===== src/rtl/mult8_seq_ctrl.sv =====
// Sequential 8x8 unsigned shift-and-add multiplier built around one shared 8-bit ripple adder.
// Latency: done pulses 8 cycles after the accepted start edge; one product per 9 cycles back-to-back.
// Backpressure: none; start is only accepted in IDLE or DONE and is ignored (not queued) while busy.

// 8-bit ripple-carry adder shared by the multiplier iterations.
module adder8bit (
   input  logic [7:0] X,
   input  logic [7:0] Y,
   input  logic       C0,
   output logic [7:0] sum,
   output logic       C8
);

   logic [8:0] carry;

   // Ripple the carry bit by bit from C0 up to C8.
   always_comb begin
      carry    = 9'd0;
      sum      = 8'd0;
      carry[0] = C0;
      for (int i = 0; i < 8; i++) begin
         sum[i]     = X[i] ^ Y[i] ^ carry[i];
         carry[i+1] = (X[i] & Y[i]) | (X[i] & carry[i]) | (Y[i] & carry[i]);
      end
      C8 = carry[8];
   end

endmodule

module mult8_seq_ctrl (
   input  logic        clk,
   input  logic        rst_n,
   input  logic        start,
   input  logic [7:0]  A,
   input  logic [7:0]  B,
   output logic        busy,
   output logic        done,
   output logic [15:0] product
);

   typedef enum logic [1:0] {
      S_IDLE = 2'd0,
      S_RUN  = 2'd1,
      S_DONE = 2'd2
   } state_t;

   state_t      state, state_nxt;
   logic [7:0]  m;
   logic [7:0]  p_hi;
   logic [7:0]  q;
   logic [3:0]  cnt;
   logic [7:0]  add_y;
   logic [7:0]  add_sum;
   logic        add_c8;
   logic        accept;
   logic        last_iter;
   logic [15:0] shifted;

   // A new operation can only begin from IDLE or from the single DONE cycle.
   assign accept    = start && ((state == S_IDLE) || (state == S_DONE));
   assign last_iter = (state == S_RUN) && (cnt == 4'd7);

   // Add the multiplicand only when the current multiplier bit is set.
   assign add_y = q[0] ? m : 8'h00;

   adder8bit u_adder (
      .X   (p_hi),
      .Y   (add_y),
      .C0  (1'b0),
      .sum (add_sum),
      .C8  (add_c8)
   );

   // 17-bit right shift of {carry, sum, Q}: the carry lands in P_hi[7], Q[0] falls off.
   assign shifted = {add_c8, add_sum, q[7:1]};

   // State register.
   always_ff @(posedge clk or negedge rst_n) begin
      if (!rst_n) state <= S_IDLE;
      else        state <= state_nxt;
   end

   // Next-state logic: RUN lasts exactly eight iterations, DONE exactly one cycle.
   always_comb begin
      state_nxt = state;
      case (state)
         S_IDLE:  if (accept) state_nxt = S_RUN;
         S_RUN:   if (last_iter) state_nxt = S_DONE;
         S_DONE:  state_nxt = accept ? S_RUN : S_IDLE;
         default: state_nxt = S_IDLE;
      endcase
   end

   // Handshake outputs decoded from state, so busy and done are mutually exclusive.
   always_comb begin
      busy = 1'b0;
      done = 1'b0;
      case (state)
         S_RUN:   busy = 1'b1;
         S_DONE:  done = 1'b1;
         default: ;
      endcase
   end

   // Operand capture, shift-and-add iteration, and the product register (loaded only entering DONE).
   always_ff @(posedge clk or negedge rst_n) begin
      if (!rst_n) begin
         m       <= 8'h00;
         p_hi    <= 8'h00;
         q       <= 8'h00;
         cnt     <= 4'd0;
         product <= 16'h0000;
      end else if (accept) begin
         m    <= A;
         q    <= B;
         p_hi <= 8'h00;
         cnt  <= 4'd0;
      end else if (state == S_RUN) begin
         {p_hi, q} <= shifted;
         cnt       <= cnt + 4'd1;
         if (last_iter) product <= shifted;
      end
   end

endmodule


===== config.mk =====
export PLATFORM = asap7
export DESIGN_NAME = mult8_seq_ctrl
export DESIGN_NICKNAME = d
export VERILOG_FILES = /design/src/rtl/mult8_seq_ctrl.sv
export SDC_FILE = /design/constraint.sdc
export NUM_CORES = 1
export LEC_CHECK = 0
export BUFFER_PORTS_ARGS = -buffer_cell BUFx2_ASAP7_75t_R
export CAP_MARGIN = 20
export CORE_MARGIN = 1.2
export CORE_UTILIZATION = 57
export CORNER = TC
export DETAILED_ROUTE_END_ITERATION = 6
export PLACE_DENSITY = 0.78
export SYNTH_ARGS = -nofsm -noshare
export SYNTH_HDL_FRONTEND = slang
export SYNTH_SLANG_ARGS = --single-unit

===== constraint.sdc =====
# times in ps, capacitances in fF
create_clock -name clk -period 610 [get_ports clk]
set_clock_uncertainty 20 [all_clocks]
set_input_delay 122 -clock clk [delete_from_list [all_inputs] [get_ports clk]]
set_output_delay 122 -clock clk [all_outputs]
set_load 2 [all_outputs]

== Yosys cells after proc, flatten, opt, wreduce, memory -nomap -nowiden ==
Cells that the tools add are included.

* Register bits after elaboration: 46
* Logic and storage cells: 84
* Input bits: 19

* Add/sub/neg operators: 1
* Equal/unequal tests: 5
* Reduce and logical (&&, ||, !) cells: 7
* Multiplexer cells: 13
* Bitwise operators: 52

{| class="wikitable"
|+ Operator list
! cell !! count
|-
| 2-to-1 mux 8 bit || 5
|-
| AND 1 bit || 22
|-
| XOR 1 bit || 15
|-
| bitwise OR 1 bit || 14
|-
| 2-to-1 mux 4 bit || 2
|-
| one-hot mux 2 bit (3 select lines) || 1
|-
| adder 4 x 1 -> 4 bit, second input constant || 1
|-
| equality test 4 x 3 -> 1 bit, second input constant || 1
|-
| 2-to-1 mux 2 bit || 2
|-
| != test 2 bit, second input constant || 2
|-
| 2-to-1 mux 1 bit || 3
|-
| AND reduction 3 bit || 1
|-
| equality test 2 x 1 -> 1 bit, second input constant || 1
|-
| equality test 2 bit, second input constant || 1
|-
| logical AND 1 bit || 2
|-
| zero test 2 bit || 1
|-
| AND reduction 2 bit || 1
|-
| nonzero test 2 bit || 1
|-
| logical OR 1 bit || 1
|-
| NOT 1 bit || 1
|}

== Depth between registers and ports, before layout ==
Gate-level depths: netlist (run 1).

* Depth after elaboration: 25
* Gate-level depth with buffers: 14
* Depth with buffers taken out: 14

== Modules after synthesis ==
From an unflattened synthesis (run 1), not the netlist that was laid out.

* Cell total of the unflattened synthesis: 222
* Area total of the unflattened synthesis: 33.082 sq um

{| class="wikitable"
|+ Modules (own cells, without submodules)
! module !! cells each !! instances !! area each (sq um) !! seq. area each (sq um)
|-
| mult8_seq_ctrl || 198 || 1 || 30.283 || 17.438
|-
| adder8bit || 24 || 1 || 2.799 || 0.000
|}

== Worst setup path after synthesis (run 1) ==
No wires, ideal clock.

* Path type: reg-to-reg
* Start: register m[0]
* End: register product[14]
* Slack: 138.4 ps
* Required time: 571.2 ps
* Cell stages (with the launch flop): 15
* Arrival time: 432.8 ps
* Path through: DFFASRHQNx1 -> OR2x2 -> MAJx2 -> NOR2x1 -> FAx1 -> INVx1 -> FAx1 -> INVx1 -> FAx1 -> FAx1 -> FAx1 -> INVx1 -> FAx1 -> NAND2x1 -> OA21x2

* Word-level cells in the longest chain between the ends: 21
* Elaborated cells on any way between the ends: 27

{| class="wikitable"
|+ Ends and longest elaborated chain
! item !! RTL line !! source
|-
| start, declared || 48 || <nowiki>logic [7:0] m;</nowiki>
|-
| start signal, assigned || 108 || <nowiki>m <= 8'h00;</nowiki>
|-
| start signal, assigned || 114 || <nowiki>m <= A;</nowiki>
|-
| 2-to-1 mux 8 bit * || 64 || <nowiki>assign add_y = q[0] ? m : 8'h00;</nowiki>
|-
| AND 1 bit * || 23 || <nowiki>carry[i+1] = (X[i] & Y[i]) | (X[i] & carry[i]) | (Y[i] & carry[i]);</nowiki>
|-
| AND 1 bit || 23 ||
|-
| bitwise OR 1 bit || 23 ||
|-
| bitwise OR 1 bit * || 23 ||
|-
| AND 1 bit || 23 ||
|-
| bitwise OR 1 bit || 23 ||
|-
| bitwise OR 1 bit * || 23 ||
|-
| [... 5 more ...] || - ||
|-
| bitwise OR 1 bit * || 23 ||
|-
| AND 1 bit || 23 ||
|-
| bitwise OR 1 bit || 23 ||
|-
| bitwise OR 1 bit * || 23 ||
|-
| AND 1 bit || 23 ||
|-
| bitwise OR 1 bit || 23 ||
|-
| bitwise OR 1 bit * || 23 ||
|-
| XOR 1 bit * || 22 || <nowiki>sum[i] = X[i] ^ Y[i] ^ carry[i];</nowiki>
|-
| end signal, assigned || 121 || <nowiki>if (last_iter) product <= shifted;</nowiki>
|-
| end, declared || 38 || <nowiki>output logic [15:0] product</nowiki>
|}

Mark *: on every way between the ends. The rest lies on a longest branch, timed or not.
A chain may end at the register's enable or synchronous reset.

== Final worst setup path (run 1) ==
Same ends and word-level chain as after synthesis.

==> summary.txt, run 1 <==
CP Max Fanout -> 5
Routed WL -> 518 um
Grt ovf -> 0
Min-Delay Path Class -> flip-flop to flip-flop
DRT antenna net count -> 0
Pwr Density -> 11900 mW/mm2
Critical path class -> flip-flop to flip-flop
Placed instance area -> 38.0 um2
WP data arrival -> 525 ps
Peak Freq -> 1980 MHz
Crit. Startpoint -> m[0]
Syn-to-layout area delta -> 17.6%
RSZ-0062 raised after global routing -> no
N_diodes -> 0
Hold_sp -> p_hi[3]
Worst-Margin Slew -> 198 ps
I/O Pins -> 37
Post-DP HPWL -> 401 um
DP Worst Slack -> 108 ps
Cell area after synthesis -> 32.8 um2
Maximum Capacitance Violations -> 0
Largest net degree at the start of global routing -> 47
Die X-Extent -> 9.99 um
Reg2Reg Setup Slack -> 104 ps
Core Footprint -> 54.7 um2
Synth Instances -> 213
Yosys top cell by area -> DFFASRHQNx1
# port buffers -> 36
Final Hold Fails -> 0
Share of cells above drive strength 1 -> 25.7%
Final WS setup -> 104 ps
DRC viols -> 0
Initial core utilization -> 60.0%
CTS tree -> built
Largest stage delay, worst path -> 84 ps
Clk Tree Root Cell -> BUFx2
All-layer global routing usage -> 6.78%
TritonCTS Buffers -> 5
Hold slack -> 35.7 ps
Top delay family on crit path -> adder cells
CP Depth -> 14
Crit path buf inv count -> 3
FF-to-FF Start -> m[0]
Nets -> 317
Synthesized area per cell -> 0.154 um2
First-pass GRT wire length -> 870 um
CP max-delay cell -> DFFASRHQNx1
Sequential cell area fraction in the yosys report -> 53.1%
Routability congestion estimate -> 0.535
Post-CTS Setup Inserts -> 0
Fillers -> 317
Detailed Route Iter0 Violations -> 49
Status -> completed
Most common cell on crit path -> FAx1
Hold-fix buffers at CTS -> 0
Setup_tns -> 0 ps
Peak VDD IR -> 2.47 mV
H-Tree Depth -> 2
Routed WL per cell -> 1.50 um
TritonCTS sink count -> 46
Reg-to-reg endpoint -> product[14]
Die Ht -> 9.99 um
Reg clk slew, reported paths -> 41 ps
Die area -> 99.8 um2
Primary FF master, synth -> DFFASRHQNx1
Worst setup EP type -> flip-flop
Yosys cell types -> 29
Post-synth top cells -> DFFASRHQNx1, INVx1, AO21x1, NAND2x1, NOR2x1
Startpoint Class -> flip-flop
Setup Viol. Count Final -> 0
Vias -> 2033
Router iterations before antenna repair -> 3
Core Rows -> 27
Register area -> 17.4 um2
Synth warn -> 1
Leak Pwr -> 0.0223 uW
Relative slew slack -> 38.1%
Asr flop ratio synth -> 100%
CP Cell Sequence -> OR2x2 > MAJx2 > NOR2x1 > FAx1 > INVx1 > FAx1 > INVx1 > FAx1 > FAx1 > FAx1 > INVx1 > FAx1 > NAND2x1 > OA21x2
Critical path required time -> 629 ps
Reg2reg path depth -> 14
Tcrit/Tclk final -> 83.0%
Longest Clk Path Bufs -> 2
Final count of pins violating max slew -> 0
Top-count cell post-synth -> DFFASRHQNx1
Multi-input gate area -> 12.8 um2
Top post-synthesis cells by area -> DFFASRHQNx1, OA21x2, AO21x1
Top-area cell type share of the netlist area -> 53.1%
Skew-Pair Late Insertion Delay -> 55 ps
Seq cells post-synth -> 46
Critical path endpoint -> product[14]
Vias in the first global route -> 1908
Final Cell Area -> 38.6 um2
Cts repair resizes -> 0
DR vias/cell -> 5.88
Min Clock Period, post-route -> 506 ps
## area by class of cell
type                    instances  share of cell area [%]
clock buffers                   6                    1.40
clock inverters                 1                   0.189
repair buffers                 36                    6.80
flip-flops and latches         46                    45.2
tie cells                      46                    5.21
multi-input cells             122                    33.1
inverters                      35                    4.08
well taps                      54                    4.08
## layer usage
layer	GRT usage (%)	wire length, um	part of all wire (%)	vias up
M2	16.5	191	37	1094
M1	-	-	-	782
M6	0	0	0	0
M7	0	0	0	-
M3	12.1	238	46	136
M4	2.78	68	13	21
M5	2.16	20	3.9	0
## cell families after synthesis
kind of cell	Yosys count	synth area share (%)
AOI/OAI and AO/OA	56	18.5
xor gates and xnor gates	2	0.977
adders and majority gates	7	4.13
buffers and inverters	44	7.86
DFF	46	53.1
other	1	0.133
and+or+nand+nor	57	15.3
## flip-flops by register name (all words and copies together), names as in the netlist
name,flops
m,8
q,8
product,16
state,2
p_hi,8
cnt,4
## placed cells by master, fill, tap and decap left out
cell / count
OR3x1: 4
BUFx2: 41
DFFASRHQNx1: 46
OA21x2: 17
XNOR2x2: 2
BUFx8: 1
FAx1: 6
OR5x1: 1
AO21x1: 19
NAND2x1: 19
OA211x2: 1
OAI22x1: 6
MAJx2: 1
INVx3: 2
INVx1: 33
AND3x1: 7
NOR2x1: 18
OAI21x1: 2
OR2x2: 3
INVx2: 1
AOI211x1: 2
AO221x1: 2
AOI21x1: 3
TIEHIx1: 46
AND2x2: 5
AO32x1: 3
AO21x2: 1
## stage by stage
stage / total power, uW / std cells / util [%]
6_report: 460 / 346 / 70.5
5_1_grt: 479 / 346 / 70.5
4_1_cts: 462 / 346 / 70.5
3_5_place_dp: 424 / 339 / 69.4
3_3_place_gp: 420 / 339 / 69.4
2_1_floorplan: 386 / 258 / -
## how the worst min path moves through the flow
stage	to	slack (ps)	depth (start not counted)
after floorplan	p_hi[2]	36	1
after CTS	p_hi[3]	36	1
after global routing	p_hi[3]	37	1
after global placement	p_hi[7]	37	1
final	p_hi[3]	36	1
after detailed placement	p_hi[3]	38	1
## power breakdown
group | leakage [uW] | total, uW | internal [uW] | switching [uW]
sequential | 0.00809 | 189 | 152 | 37.1
combinational | 0.0135 | 230 | 110 | 120
clock | 0.000657 | 41.4 | 14.6 | 26.8
(Power assumes the default switching activity.)
==> run 2: changes to the inputs <==
==> constraint.sdc (replaced) <==
# times in ps, capacitances in fF
create_clock -name clk -period 505 [get_ports clk]
set_clock_uncertainty 20 [all_clocks]
set_input_delay 101 -clock clk [delete_from_list [all_inputs] [get_ports clk]]
set_output_delay 101 -clock clk [all_outputs]
set_load 2 [all_outputs]
==> summary.txt, run 2 (synthesized netlist as in run 1, its figures left out) <==
Status -> completed
Skew-Pair Late Insertion Delay -> 55 ps
Largest stage delay, worst path -> 83 ps
Largest register by flop count -> product
Grt ovf -> 0
Largest register FFs -> 16
DR vias/cell -> 5.88
TritonCTS sink count -> 46
Tcrit/Tclk final -> 94.6%
Placed instance area -> 38.3 um2
Nets -> 322
I/O Pins -> 37
Post-CTS Setup Inserts -> 0
Maximum Capacitance Violations -> 0
TritonCTS Buffers -> 5
Routed WL -> 538 um
Top delay family on crit path -> adder cells
Relative slew slack -> 38.7%
Register area -> 17.4 um2
Clk Tree Root Cell -> BUFx2
Pwr Density -> 14400 mW/mm2
CP max-delay cell -> DFFASRHQNx1
Critical path required time -> 522 ps
CTS tree -> built
First-pass GRT wire length -> 880 um
Setup_tns -> 0 ps
Peak Freq -> 2090 MHz
Most common cell on crit path -> FAx1
Largest net degree at the start of global routing -> 47
Routed WL per cell -> 1.53 um
Routability congestion estimate -> 0.537
Min-Delay Path Class -> flip-flop to flip-flop
Setup Viol. Count Final -> 0
Syn-to-layout area delta -> 18.6%
Crit path buf inv count -> 3
CP Max Fanout -> 4
Final Hold Fails -> 0
Vias -> 2065
Share of cells above drive strength 1 -> 26.9%
Critical path class -> flip-flop to flip-flop
CP Cell Sequence -> MAJx2 > NOR2x1 > FAx1 > INVx1 > FAx1 > INVx1 > FAx1 > FAx1 > FAx1 > INVx1 > FAx1 > NAND2x1 > OA21x2
Die area -> 99.8 um2
Fillers -> 303
Core Footprint -> 54.7 um2
WP data arrival -> 495 ps
Longest Clk Path Bufs -> 2
Hold-fix buffers at CTS -> 0
Finished Core Util -> 71.1%
Final count of pins violating max slew -> 0
Die X-Extent -> 9.99 um
Worst-Margin Slew -> 196 ps
Min Clock Period, post-route -> 478 ps
# port buffers -> 36
Leak Pwr -> 0.0227 uW
Cts repair resizes -> 0
Peak VDD IR -> 3.22 mV
Final Cell Area -> 38.9 um2
Post-DP HPWL -> 402 um
Multi-input gate area -> 12.8 um2
Reg clk slew, reported paths -> 36 ps
All-layer global routing usage -> 6.86%
RSZ-0062 raised after global routing -> no
N_diodes -> 0
Die Ht -> 9.99 um
Detailed Route Iter0 Violations -> 77
H-Tree Depth -> 2
DRC viols -> 0
Startpoint Class -> flip-flop
Worst setup EP type -> flip-flop
Vias in the first global route -> 1910
Initial core utilization -> 60.0%
DRT antenna net count -> 0
Core Rows -> 27
Commonest cells after routing, fill and taps aside -> DFFASRHQNx1, TIEHIx1, BUFx2, INVx1
Router iterations before antenna repair -> 2
==> run 2: changes by cell type in the layout (fill, tap and decap cells not counted), sizes merged <==
cell	change
INV	-1
BUF	+6
==> run 2: path summary, 6_finish.rpt <==
path                         start     endpoint  slack (ps)  cells after the start
setup / recovery              m[1]  product[14]          27                     13
min in group asynchronous    rst_n   product[2]          58                      1
max in group asynchronous    rst_n         m[1]         365                      1
setup reg to reg              m[1]  product[14]          27                     13
hold reg to reg            p_hi[6]      p_hi[6]          36                      1
hold / removal             p_hi[6]      p_hi[6]          36                      1
==> run 2: stage by stage <==
stage | worst slack, ps | hold slack (ps) | total power, uW | std cells
final | 27.1 | 35.8 | 562 | 351
after global routing | 5.25 | 36.1 | 585 | 351
after CTS | 18.4 | 35.8 | 561 | 350
after detailed placement | 29.9 | 37.8 | 518 | 343
after global placement | 36.3 | 37.1 | 514 | 343
after floorplan | 33.4 | 35.8 | 467 | 258
==> run 2: routing by layer <==
metal	vias to the layer above	track usage, %	routed length (um)
M7	-	0	0
M6	0	0	0
M5	0	2.38	23
M4	21	2.41	58
M3	140	12.2	244
M2	1112	17.0	211
M1	792	-	-
==> run 2: cell type report <==
| type | count | area share (%) |
|---|---|---|
| flip-flops and latches | 46 | 44.8 |
| repair buffers | 41 | 7.87 |
| tie cells | 46 | 5.17 |
| multi-input cells | 122 | 32.8 |
| well taps | 54 | 4.04 |
| inverters | 35 | 4.04 |
| clock buffers | 7 | 1.31 |
==> run 2: power breakdown <==
group	internal [uW]	leakage (uW)	switching (uW)	total, uW
Sequential	184	0.00809	40.5	224
Clock	14.0	0.000477	31.4	45.4
Combinational	141	0.0141	152	293
==> run 3: changes to the inputs <==
--- a/config.mk
+++ b/config.mk
@@ -8,10 +8,12 @@
 export BUFFER_PORTS_ARGS = -buffer_cell BUFx2_ASAP7_75t_R
 export CAP_MARGIN = 20
 export CORE_MARGIN = 1.2
-export CORE_UTILIZATION = 57
+export CORE_UTILIZATION = 30
 export CORNER = TC
+export CTS_BUF_LIST = BUFx4_ASAP7_75t_R
 export DETAILED_ROUTE_END_ITERATION = 6
-export PLACE_DENSITY = 0.78
+export HOLD_SLACK_MARGIN = 8.0
+export PLACE_DENSITY = 0.46
 export SYNTH_ARGS = -nofsm -noshare
 export SYNTH_HDL_FRONTEND = slang
 export SYNTH_SLANG_ARGS = --single-unit
==> summary.txt, run 3 (synthesized netlist as in run 1, its figures left out) <==
Leak Pwr -> 0.0229 uW
Placed Cells -> 366
WP data arrival -> 490 ps
Worst setup EP type -> flip-flop
TritonCTS Buffers -> 5
Critical path required time -> 526 ps
RSZ-0062 raised after global routing -> no
Reg clk slew, reported paths -> 25 ps
Relative slew slack -> 36.1%
Routed WL -> 597 um
Maximum Capacitance Violations -> 0
Setup Viol. Count Final -> 0
Router iterations before antenna repair -> 3
Largest net degree at the start of global routing -> 47
Vias in the first global route -> 1947
All-layer global routing usage -> 4.65%
Largest stage delay, worst path -> 70 ps
I/O Pins -> 37
Syn-to-layout area delta -> 21.0%
Commonest cells after routing, fill and taps aside -> DFFASRHQNx1, TIEHIx1, BUFx2, INVx1
DRC viols -> 0
Tcrit/Tclk final -> 92.9%
Die Ht -> 12.9 um
Startpoint Class -> flip-flop
DRT antenna net count -> 0
Min Clock Period, post-route -> 469 ps
Nets -> 322
Peak VDD IR -> 3.19 mV
Setup_tns -> 0 ps
Pwr Density -> 14300 mW/mm2
First-pass GRT wire length -> 975 um
Clk Tree Root Cell -> BUFx4
Most common cell on crit path -> FAx1
Final count of pins violating max slew -> 0
Routability congestion estimate -> 0.519
DR vias/cell -> 5.50
Finished Core Util -> 37.3%
Cts repair resizes -> 0
N_diodes -> 0
Largest register FFs -> 16
Crit path buf inv count -> 3
Reg2reg path depth -> 14
Share of cells above drive strength 1 -> 26.9%
Core Footprint -> 106 um2
Non-Filler Instances -> 373
Status -> completed
Largest register by flop count -> product
Hold Path Stages -> 1
Reg2Reg Setup Slack -> 36 ps
Final Hold Fails -> 0
Initial core utilization -> 30.9%
Die area -> 165 um2
Peak Freq -> 2130 MHz
CP max-delay cell -> FAx1
Hold slack -> 36.9 ps
CP Depth -> 14
Detailed Route Iter0 Violations -> 29
Core Rows -> 38
Routed WL per cell -> 1.60 um
Die X-Extent -> 12.9 um
Post-CTS Setup Inserts -> 0
Worst-Margin Slew -> 204 ps
Grt ovf -> 0
Top delay family on crit path -> adder cells
TritonCTS sink count -> 46
Critical path class -> flip-flop to flip-flop
H-Tree Depth -> 2
Vias -> 2052
Longest Clk Path Bufs -> 2
Fillers -> 564
CP Max Fanout -> 2
CTS tree -> built
Hold-fix buffers at CTS -> 0
# port buffers -> 36
CP Cell Sequence -> OR2x2 > MAJx2 > NOR2x1 > FAx1 > INVx1 > FAx1 > INVx1 > FAx1 > FAx1 > FAx1 > INVx1 > FAx1 > NAND2x1 > OA21x2
Post-DP HPWL -> 449 um
Skew-Pair Late Insertion Delay -> 57 ps
Min-Delay Path Class -> flip-flop to flip-flop
-- run 3: changes by cell type in the layout (fill, tap and decap cells not counted) --
cell / delta
BUFx2: -7
BUFx4: +5
INVx3: +1
INVx2: +1
-- run 3: cell type report --
cell class	count	area (um2)	share of cell area [%]
Inverter	35	1.57	3.97
Sequential cell	46	17.4	43.9
Tie cell	46	2.01	5.07
Clock buffer	5	0.510	1.29
Timing Repair Buffer	41	3.06	7.71
Multi-Input combinational cell	122	12.8	32.1
Clock inverter	2	0.131	0.331
Tap cell	76	2.22	5.58
-- run 3: worst register-to-register path, stage by stage (launching register included) --
cell and delay [ps]:
DFFASRHQNx1 61, OR2x2 23, MAJx2 24, NOR2x1 13
FAx1 24, INVx1 17, FAx1 22, INVx1 17
FAx1 29, FAx1 32, FAx1 29, INVx1 21
FAx1 71, NAND2x1 27, OA21x2 24
-- run 3: worst paths after layout --
| kind | from | to |
|---|---|---|
| setup / recovery | m[0] | product[14] |
| max in group asynchronous | rst_n | m[0] |
| setup reg to reg | m[0] | product[14] |
| hold reg to reg | p_hi[7] | p_hi[7] |
| hold / removal | p_hi[7] | p_hi[7] |
| min in group asynchronous | rst_n | product[0] |
-- run 3: metrics by stage --
step                instance area, um2  power, uW  setup WS [ps]
floorplan                         34.8        467           33.4
global placement                  39.1        523           38.4
detailed placement                39.1        524           34.6
CTS                               39.7        576           31.8
global route                      39.7        596           6.43
finish                            39.7        569           35.9
-- run 3: power breakdown --
part	internal [uW]	switching [uW]
Combinational	139	153
Sequential	184	39.1
Clock	19.4	34.0
-- run 3: routing by layer --
metal	routed length, um	vias up	track usage, %	part of all wire [%]
M2	266	1148	11.6	45
M7	0	-	0	0
M6	0	0	0	0
M4	34	26	1.35	5.7
M5	28	0	1.93	4.7
M1	-	792	-	-
M3	268	86	8.13	45
